`config.mk`:
```
export PLATFORM = ihp-sg13g2
export DESIGN_NAME = dds_wave_ctrl
export DESIGN_NICKNAME = d
export VERILOG_FILES = /design/src/rtl/dds_wave_ctrl.sv
export SDC_FILE = /design/constraint.sdc
export NUM_CORES = 1
export LEC_CHECK = 0
export BUFFER_PORTS_ARGS = -buffer_cell sg13g2_buf_1
export CAP_MARGIN = 40
export CORE_UTILIZATION = 45
export CTS_BUF_LIST = sg13g2_buf_8 sg13g2_buf_16
export CTS_CLUSTER_DIAMETER = 50
export CTS_CLUSTER_SIZE = 8
export DETAILED_ROUTE_END_ITERATION = 12
export PLACE_DENSITY = 0.63
export SYNTH_ARGS = -nofsm -noshare
export SYNTH_HDL_FRONTEND = slang
export SYNTH_SLANG_ARGS = --single-unit
```
`constraint.sdc`:
```
create_clock -name clk -period 5.8 [get_ports clk]
set_input_delay 0 -clock clk [delete_from_list [all_inputs] [get_ports clk]]
set_output_delay 0 -clock clk [all_outputs]
set_load 0.005 [all_outputs]
```
`src/rtl/dds_wave_ctrl.sv`:
```
// DDS phase-accumulator controller: steps the phase, addresses a sync sine ROM and
// re-times the returned word into a valid-qualified sample stream. Optional macro: DDS_DITHER_EN.
//
// state   | meaning
// IDLE    | accumulator held at 0, no addresses issued
// RUN     | accumulating, config accepted immediately or deferred to next wrap
// PEND    | accumulating, deferred config held in shadow until the next wrap
module dds_wave_ctrl #(
  parameter int PHASE_WIDTH = 32,
  parameter int ADDR_WIDTH  = 11,
  parameter int DATA_WIDTH  = 8,
  parameter int ROM_LATENCY = 1
) (
  input  logic                   clk,
  input  logic                   rst,
  input  logic                   en,
  input  logic                   cfg_valid,
  output logic                   cfg_ready,
  input  logic [PHASE_WIDTH-1:0] cfg_freq,
  input  logic [PHASE_WIDTH-1:0] cfg_phase,
  input  logic                   cfg_sync,
  output logic [ADDR_WIDTH-1:0]  rom_addr,
  input  logic [DATA_WIDTH-1:0]  rom_data,
  output logic [DATA_WIDTH-1:0]  wave_data,
  output logic                   wave_valid,
  output logic                   cycle_start,
  output logic                   pending
);

  localparam int FRAC_W = PHASE_WIDTH - ADDR_WIDTH;

  typedef enum logic [1:0] {
    ST_IDLE = 2'd0,
    ST_RUN  = 2'd1,
    ST_PEND = 2'd2
  } state_t;

  state_t                  state_q, state_d;
  logic [PHASE_WIDTH-1:0]  acc_q, acc_d;
  logic [PHASE_WIDTH-1:0]  freq_act_q, freq_act_d;
  logic [PHASE_WIDTH-1:0]  phase_act_q, phase_act_d;
  logic [PHASE_WIDTH-1:0]  shd_freq_q, shd_freq_d;
  logic [PHASE_WIDTH-1:0]  shd_phase_q, shd_phase_d;
  logic [ADDR_WIDTH-1:0]   rom_addr_q, rom_addr_d;
  logic                    addr_vld_q, addr_vld_d;
  logic                    addr_wrap_q, addr_wrap_d;
  logic                    carry_q, carry_d;
  logic                    ready_q, ready_d;
  logic [ROM_LATENCY-1:0]  vld_pipe_q, vld_pipe_d;
  logic [ROM_LATENCY-1:0]  wrap_pipe_q, wrap_pipe_d;
  logic [DATA_WIDTH-1:0]   wave_data_q, wave_data_d;
  logic                    wave_valid_q, wave_valid_d;
  logic                    cycle_start_q, cycle_start_d;

  logic                    cfg_fire;
  logic                    issue;
  logic                    step_carry;
  logic [PHASE_WIDTH-1:0]  step_sum;
  logic [PHASE_WIDTH-1:0]  phase_sum;
  logic [ADDR_WIDTH-1:0]   addr_next;
  logic [FRAC_W-1:0]       addr_frac_unused;

  assign cfg_ready   = ready_q & (state_q != ST_PEND);
  assign cfg_fire    = cfg_valid & cfg_ready;
  assign pending     = (state_q == ST_PEND);
  assign rom_addr    = rom_addr_q;
  assign wave_data   = wave_data_q;
  assign wave_valid  = wave_valid_q;
  assign cycle_start = cycle_start_q;
  assign ready_d     = 1'b1;

  assign {step_carry, step_sum} = {1'b0, acc_q} + {1'b0, freq_act_q};

`ifdef DDS_DITHER_EN
  localparam int DITH_LSB = FRAC_W - 16;
  logic [15:0] lfsr_q, lfsr_d;

  // Dither lands just below the address bits so it only perturbs truncation.
  assign phase_sum = acc_q + phase_act_q + (PHASE_WIDTH'(lfsr_q) << DITH_LSB);
  assign lfsr_d    = issue ? ({1'b0, lfsr_q[15:1]} ^ (lfsr_q[0] ? 16'hB400 : 16'h0000))
                           : lfsr_q;

  always_ff @(posedge clk) begin
    if (rst) lfsr_q <= 16'hACE1;
    else     lfsr_q <= lfsr_d;
  end
`else
  assign phase_sum = acc_q + phase_act_q;
`endif

  assign {addr_next, addr_frac_unused} = phase_sum;

  always_comb begin
    state_d     = state_q;
    acc_d       = acc_q;
    freq_act_d  = freq_act_q;
    phase_act_d = phase_act_q;
    shd_freq_d  = shd_freq_q;
    shd_phase_d = shd_phase_q;
    rom_addr_d  = rom_addr_q;
    addr_vld_d  = 1'b0;
    addr_wrap_d = 1'b0;
    carry_d     = 1'b0;
    issue       = 1'b0;

    case (state_q)
      ST_IDLE: begin
        if (cfg_fire) begin
          freq_act_d  = cfg_freq;
          phase_act_d = cfg_phase;
        end
        if (en) begin
          state_d = ST_RUN;
          issue   = 1'b1;
        end
      end
      ST_RUN: begin
        if (!en) begin
          state_d = ST_IDLE;
          acc_d   = '0;
          if (cfg_fire) begin
            freq_act_d  = cfg_freq;
            phase_act_d = cfg_phase;
          end
        end else begin
          issue = 1'b1;
          if (cfg_fire && cfg_sync) begin
            shd_freq_d  = cfg_freq;
            shd_phase_d = cfg_phase;
            state_d     = ST_PEND;
          end else if (cfg_fire) begin
            freq_act_d  = cfg_freq;
            phase_act_d = cfg_phase;
          end
        end
      end
      ST_PEND: begin
        // A stop while waiting still honours the deferred config.
        if (!en) begin
          state_d     = ST_IDLE;
          acc_d       = '0;
          freq_act_d  = shd_freq_q;
          phase_act_d = shd_phase_q;
        end else begin
          issue = 1'b1;
          if (step_carry) begin
            freq_act_d  = shd_freq_q;
            phase_act_d = shd_phase_q;
            state_d     = ST_RUN;
          end
        end
      end
      default: state_d = ST_IDLE;
    endcase

    if (issue) begin
      acc_d       = step_sum;
      rom_addr_d  = addr_next;
      addr_vld_d  = 1'b1;
      addr_wrap_d = carry_q | (state_q == ST_IDLE);
      carry_d     = step_carry;
    end
  end

  generate
    if (ROM_LATENCY > 1) begin : g_pipe
      assign vld_pipe_d  = {vld_pipe_q[ROM_LATENCY-2:0], addr_vld_q};
      assign wrap_pipe_d = {wrap_pipe_q[ROM_LATENCY-2:0], addr_wrap_q};
    end else begin : g_nopipe
      assign vld_pipe_d  = addr_vld_q;
      assign wrap_pipe_d = addr_wrap_q;
    end
  endgenerate

  always_comb begin
    wave_valid_d  = vld_pipe_q[ROM_LATENCY-1];
    cycle_start_d = vld_pipe_q[ROM_LATENCY-1] & wrap_pipe_q[ROM_LATENCY-1];
    wave_data_d   = vld_pipe_q[ROM_LATENCY-1] ? rom_data : wave_data_q;
  end

  always_ff @(posedge clk) begin
    if (rst) begin
      state_q       <= ST_IDLE;
      acc_q         <= '0;
      freq_act_q    <= '0;
      phase_act_q   <= '0;
      shd_freq_q    <= '0;
      shd_phase_q   <= '0;
      rom_addr_q    <= '0;
      addr_vld_q    <= 1'b0;
      addr_wrap_q   <= 1'b0;
      carry_q       <= 1'b0;
      ready_q       <= 1'b0;
      vld_pipe_q    <= '0;
      wrap_pipe_q   <= '0;
      wave_data_q   <= '0;
      wave_valid_q  <= 1'b0;
      cycle_start_q <= 1'b0;
    end else begin
      state_q       <= state_d;
      acc_q         <= acc_d;
      freq_act_q    <= freq_act_d;
      phase_act_q   <= phase_act_d;
      shd_freq_q    <= shd_freq_d;
      shd_phase_q   <= shd_phase_d;
      rom_addr_q    <= rom_addr_d;
      addr_vld_q    <= addr_vld_d;
      addr_wrap_q   <= addr_wrap_d;
      carry_q       <= carry_d;
      ready_q       <= ready_d;
      vld_pipe_q    <= vld_pipe_d;
      wrap_pipe_q   <= wrap_pipe_d;
      wave_data_q   <= wave_data_d;
      wave_valid_q  <= wave_valid_d;
      cycle_start_q <= cycle_start_d;
    end
  end

endmodule

```
==> results of run 1 <==
-- through the flow --
| step | worst slack (ns) | power [mW] |
|---|---|---|
| floorplan | 3.87 | 2.07 |
| CTS | 2.83 | 3.42 |
| finish | 2.78 | 3.41 |
| detailed placement | 2.84 | 2.14 |
| global placement | 2.97 | 2.14 |
| global route | 2.51 | 3.51 |
-- area by class of cell --
class / count / area [um2] / share of cell area
Sequential cell: 189 / 9260 / 0.362
Clock inverter: 3 / 16.3 / 0.000639
Timing Repair Buffer: 302 / 2890 / 0.113
Inverter: 36 / 196 / 0.00767
Tie cell: 189 / 1370 / 0.0537
Multi-Input combinational cell: 1112 / 10300 / 0.404
Clock buffer: 49 / 1500 / 0.0589
-- layer usage --
metal	part of all wire	wire length (um)	up-vias
Metal5	0.000090	4	-
Metal4	0.022	983	2
Metal3	0.48	21400	214
Metal2	0.50	22100	4979
Metal1	-	-	5811
-- power by group through the flow --
stage               sequential (mW)  clock (mW)  combinational (mW)
floorplan                      1.87           0               0.197
global placement               1.90           0               0.235
detailed placement             1.91           0               0.238
CTS                            1.89        1.26               0.271
global route                   1.90        1.31               0.308
finish                         1.89        1.24               0.275
-- worst max-delay path: stages, from the launching register on --
cell and delay [ns]:
dfrbpq_1 0.20, and2_2 0.13, a221oi_1 0.11, o21ai_1 0.23
a21o_1 0.17, nand4_1 0.25, a21o_1 0.24, a21o_1 0.15
a21oi_2 0.13, a21o_1 0.20, nand3_1 0.26, buf_1 0.19
buf_1 0.16, buf_1 0.16, buf_1 0.19, a22oi_1 0.11
-- how the worst max path moves through the flow --
stage                                          start                           to  slack (ns)  cells after the start
after floorplan           freq_act_q[0]$_SDFFE_PP0P_  freq_act_q[11]$_SDFFE_PP0P_        3.87                     14
after global placement    freq_act_q[0]$_SDFFE_PP0P_  freq_act_q[11]$_SDFFE_PP0P_        2.97                     15
after detailed placement  freq_act_q[0]$_SDFFE_PP0P_  freq_act_q[12]$_SDFFE_PP0P_        2.84                     15
after CTS                 freq_act_q[0]$_SDFFE_PP0P_  freq_act_q[12]$_SDFFE_PP0P_        2.83                     15
after global routing      freq_act_q[0]$_SDFFE_PP0P_   freq_act_q[6]$_SDFFE_PP0P_        2.51                     15
final                     freq_act_q[0]$_SDFFE_PP0P_  freq_act_q[12]$_SDFFE_PP0P_        2.78                     15
-- cells by family after synthesis --
| logic type | after synthesis | share of synthesized area |
|---|---|---|
| other cells | 1 | 0.000346 |
| simple gates | 647 | 0.257 |
| xor+xnor | 54 | 0.0374 |
| flops | 189 | 0.442 |
| mux | 3 | 0.00260 |
| buf+inv | 178 | 0.0651 |
| compound gates | 408 | 0.195 |
-- registers in the layout, summed over array words and instances, names as in the netlist, 2 cells and up --
| register | count |
|---|---|
| acc_q | 32 |
| freq_act_q | 32 |
| phase_act_q | 32 |
| rom_addr | 11 |
| shd_freq_q | 32 |
| shd_phase_q | 32 |
| state_q | 2 |
| wave_data | 8 |
-- cells in the mapped netlist (27+ instances only) --
library cell,instances
nand2b_1,89
and2_1,27
a21oi_1,137
nor2_1,80
dfrbpq_1,189
or2_1,29
nand2_1,285
nand3_1,42
o21ai_1,129
buf_1,123
xnor2_1,37
inv_1,36
a22oi_1,93
==> results by group, run 1 <==
Worst setup path
  – Crit path kind: flop to flop
  – Required time of the critical path: 6.04 ns
  – Peak fanout along the critical path: 8
  – FF-to-FF Start: freq_act_q[0]$_SDFFE_PP0P_
  – Worst r2r dst: freq_act_q[12]$_SDFFE_PP0P_
  – R2R depth: 15
  – Worst setup SP type: flop
  – Critical Path AT: roughly 3.3 ns
  – Crit. End Element: flop
  – R2R Setup Slk: roughly 2.8 ns

Clock tree
  – H-tree depth: 5
  – Setup Buffers After CTS: 0
  – Worst-skew pair later-pin latency: 0.37 ns
  – Cts hold-fix bufs: 77
  – CTS max path bufs: 3
  – Clock transition at the registers of the reported paths: roughly 0.03 ns
  – Clock tree sinks: roughly 190
  – CTS root buf: buf_8
  – CTS tree: done
  – CTS buffer count: slightly below 50
  – Resized cells post-CTS: 0

Min path
  – Hold path cells: 4
  – Worst Hold Path EP: wave_data[7]$_SDFFE_PP0P_
  – Min-delay src: rom_data[7]
  – Hold WC Path Type: input pin to flop

Outcome
  – Failing checks: max-fanout violations
  – Status: finished, violations left

Power
  – Int Power: around 2.8 mW
  – Sw Pwr: around 620 uW
  – Leakage: 1380 nW
  – PD cells: 133 mW/mm2
  – Peak supply drop: 9060 uV
  – Sw Ratio: 0.183
  – Logic gate share of total power: 0.081
  – Clock share of power: 0.364
  – Sequential group share of total power: 0.555

STA
  – Final TNS setup: 0 ns
  – Min Tclk post-route: between 3 and 4 ns
  – Worst Clk Skew: between 0.005 and 0.006 ns
  – Worst Max-Slew Pin Slew: 0.490 ns
  – RSZ-0062 raised after global routing: false
  – Final Max Slew Viols: 0
  – Fin crit share: 0.521
  – Worst Hold Margin: approximately 0.18 ns
  – Pins over their fanout limit: 1
  – Final Setup Violations: 0
  – Fmax: between 300 and 400 MHz
  – Final hold violations: 0
  – Max_slew headroom: 0.804

Layout
  – Nets: 1956
  – Antenna Diode Count: 0
  – Commonest non-fill, non-tap cell in the layout: nand2_1
  – Area growth syn-to-layout: 22.0%
  – Commonest non-fill, non-tap cells in the layout: 285 x nand2_1, 225 x buf_1, 189 x dfrbpq_1, 189 x tiehi, 137 x a21oi_1
  – Final Instance Area: around 0.026 mm2
  – Share of layout cells above drive strength 1: 0.0277
  – Final Core Density: 0.561
  – Finished Layout Cells: between 1500 and 2000
  – Fill count: 2566

Global route
  – Largest net degree at the start of global routing: 17
  – Global routing usage on Metal4: 0
  – First-pass GRT wire length: 70700 um
  – Metal3 usage in global routing: 0.164
  – Grt Metal2 use: 0.217
  – Gr busiest metal: Metal2
  – Vias in the first global route: approximately 11000
  – Total track usage: 0.0942
  – Initial antenna violation count: 0
  – Congestion Overflow GR: 0

Place
  – Placed Cells: between 1500 and 2000
  – Post-DP Area: between 0.02 and 0.025 mm2
  – RD Place Congestion: just under 0.5
  – Port bufs: 99
  – DP HPWL: around 34000 um

Floorplan
  – Cell Rows: 56
  – Die width: between 200 and 300 um
  – I/O pin cnt: 100
  – Starting Density: 0.460
  – Die area: ~0.063 mm2
  – Core area: ~0.046 mm2
  – Tap Cells: 0
  – Die H: between 200 and 300 um

Routing
  – Detailed Route Iter0 Violations: roughly 530
  – Drt drc: 0
  – Routed WL: around 44000 um
  – Post-route antenna net violation count: 0
  – Post-DR wirelength/cell: about 24 um
  – Via count: 11000
  – Via/cell ratio: 5.85
  – Pre-antenna DRT Iters: 5

Flow run
  – Max-cap violation count: 0

Yosys
  – YS warnings: 1
  – Cell taking the most area after synthesis: dfrbpq_1
  – Syn Area/Cell: 14.2 um2
  – Synth unique cells: 33
  – Register bit total from synthesis: roughly 190
  – Cells after Synth: between 1000 and 1500
  – Synth top area share: 0.442
  – Synth area leaders: dfrbpq_1 44%, nand2_1 9.9%, a21oi_1 5.9%, o21ai_1 5.6%, a22oi_1 4.8%
  – Synth Flop Type: dfrbpq_1
  – Post-Syn Area: between 0.02 and 0.025 mm2
  – Sequential-to-total area share from yosys stat: 0.442
Power figures use the tool's default switching activity.
==> run 2: changes to the inputs <==
clock period = 3 ns   (was 5.8 ns; I/O delays follow)
==> results by group, run 2 (synthesis results as in run 1) <==
STA
  – Final WS setup: 0.294 ns
  – Final TNS setup: 0 ns
  – Fin crit share: 0.902
  – Worst Clk Skew: around 0.0094 ns
  – Max_slew headroom: 0.824
  – Final Setup Violations: 0
  – Pins over their fanout limit: 1
  – Fmax: roughly 370 MHz
  – RSZ-0062 raised after global routing: false
  – Final hold violations: 0
  – Worst Max-Slew Pin Slew: approximately 0.44 ns
  – Min Tclk post-route: 2.71 ns
  – Final Max Slew Viols: 0

Floorplan
  – Starting Density: 0.460
  – Cell Rows: 56
  – Core area: between 0.04 and 0.05 mm2
  – I/O pin cnt: 100
  – Die width: around 250 um
  – Tap Cells: 0
  – Die area: approximately 0.063 mm2
  – Die H: between 200 and 300 um

Routing
  – Pre-antenna DRT Iters: 4
  – Detailed Route Iter0 Violations: between 400 and 500
  – Via/cell ratio: between 5 and 6
  – Via count: between 10000 and 15000
  – Post-route antenna net violation count: 0
  – Routed WL: about 44000 um
  – Post-DR wirelength/cell: ~23 um
  – Drt drc: 0

Power
  – Peak supply drop: 12800 uV
  – PD cells: between 200 and 300 mW/mm2
  – Leakage: around 1400 nW
  – PnR Total Power: about 6.6 mW

Layout
  – Commonest non-fill, non-tap cell in the layout: nand2_1
  – Antenna Diode Count: 0
  – Final Instance Area: about 0.026 mm2
  – Nets: approximately 2000
  – Share of layout cells above drive strength 1: 0.0292
  – Area growth syn-to-layout: 22.2%
  – Finished Layout Cells: approximately 1900
  – Commonest non-fill, non-tap cells in the layout: 285 x nand2_1, 230 x buf_1, 189 x dfrbpq_1, 189 x tiehi, 137 x a21oi_1

Clock tree
  – CTS buffer count: between 40 and 50
  – Resized cells post-CTS: 0
  – H-tree depth: 5
  – Clock tree sinks: 189
  – Worst-skew pair later-pin latency: around 0.38 ns
  – CTS max path bufs: 3
  – CTS root buf: buf_8
  – Clock transition at the registers of the reported paths: 0.03 ns
  – CTS tree: done

Place
  – Post-DP Area: 0.0229 mm2
  – Placed Cells: approximately 1800
  – DP HPWL: 33900 um
  – RD Place Congestion: between 0.5 and 0.6
  – Port bufs: 99
  – Place WS: roughly 0.33 ns

Worst setup path
  – Crit. End Element: flop
  – Worst setup SP type: flop
  – Peak fanout along the critical path: 8
  – Critical Path AT: around 3 ns
  – Crit path kind: flop to flop
  – Required time of the critical path: 3.25 ns

Global route
  – Vias in the first global route: 11200
  – Largest net degree at the start of global routing: 17
  – Congestion Overflow GR: 0
  – First-pass GRT wire length: 70000 um
  – Total track usage: 0.0931
  – Initial antenna violation count: 0

Min path
  – Hold WC Path Type: input pin to flop

Outcome
  – Status: finished, violations left
  – Failing checks: max-fanout violations

Flow run
  – Max-cap violation count: 0
run 2: changes by cell type in the layout (fill, tap and decap cells not counted), sizes merged:
cell | before | now
dlygate4sd3 | 77 | 75
buf | 274 | 282
run 2: critical path: stages, from the launching register on:
cell and delay [ns]:
dfrbpq_1 0.21, and2_2 0.14, a221oi_1 0.13, o21ai_1 0.24, a21o_1 0.18, nand4_1 0.23
a21o_1 0.24, a21o_1 0.15, a21oi_2 0.14, a21o_1 0.24, buf_1 0.20, buf_1 0.18
buf_1 0.20, a22oi_1 0.11
run 2: per-stage QoR:
step,hold slack [ns],utilization
2_1_floorplan,0.106,-
3_3_place_gp,0.173,0.502
3_5_place_dp,0.176,0.502
4_1_cts,0.0406,0.562
5_1_grt,0.0757,0.562
6_report,0.0590,0.562
run 2: what timing repair did:
| item | CTS | global route |
|---|---|---|
| setup buffers | 0 | 0 |
| endpoints found under the hold margin | 138 | 0 |
| hold buffers | 75 | 0 |
run 2: final cells by class:
cell class                      count  area, um2
Inverter                           36        196
Fill cell                        2554      19900
Tie cell                          189       1370
Multi-Input combinational cell   1112      10300
Timing Repair Buffer              308       2930
Sequential cell                   189       9260
Clock inverter                      3       16.3
Clock buffer                       49       1500
run 2: power by group:
group          internal (mW)  switching (mW)
clock                   1.59           0.808
combinational          0.237           0.293
sequential              3.56          0.0960
run 2: final timing paths:
path | to | slack (ns) | start | cells past startpoint
worst max-delay path | phase_act_q[5]$_SDFFE_PP0P_ | 0.29 | freq_act_q[0]$_SDFFE_PP0P_ | 13
worst min register to register | cycle_start$_SDFF_PP0_ | 0.25 | wrap_pipe_q$_SDFF_PP0_ | 1
worst min-delay path | rom_addr[6]$_SDFFE_PP0P_ | 0.06 | rst | 3
worst max register to register | phase_act_q[5]$_SDFFE_PP0P_ | 0.29 | freq_act_q[0]$_SDFFE_PP0P_ | 13
run 2: metal layers:
layer   vias to the layer above  wire length (um)  global-route usage
Metal3                      190             21000               0.163
Metal1                     5825                 -                   -
Metal5                        -                28                   0
Metal2                     4864             21800               0.210
Metal4                        2              1060             0.00249
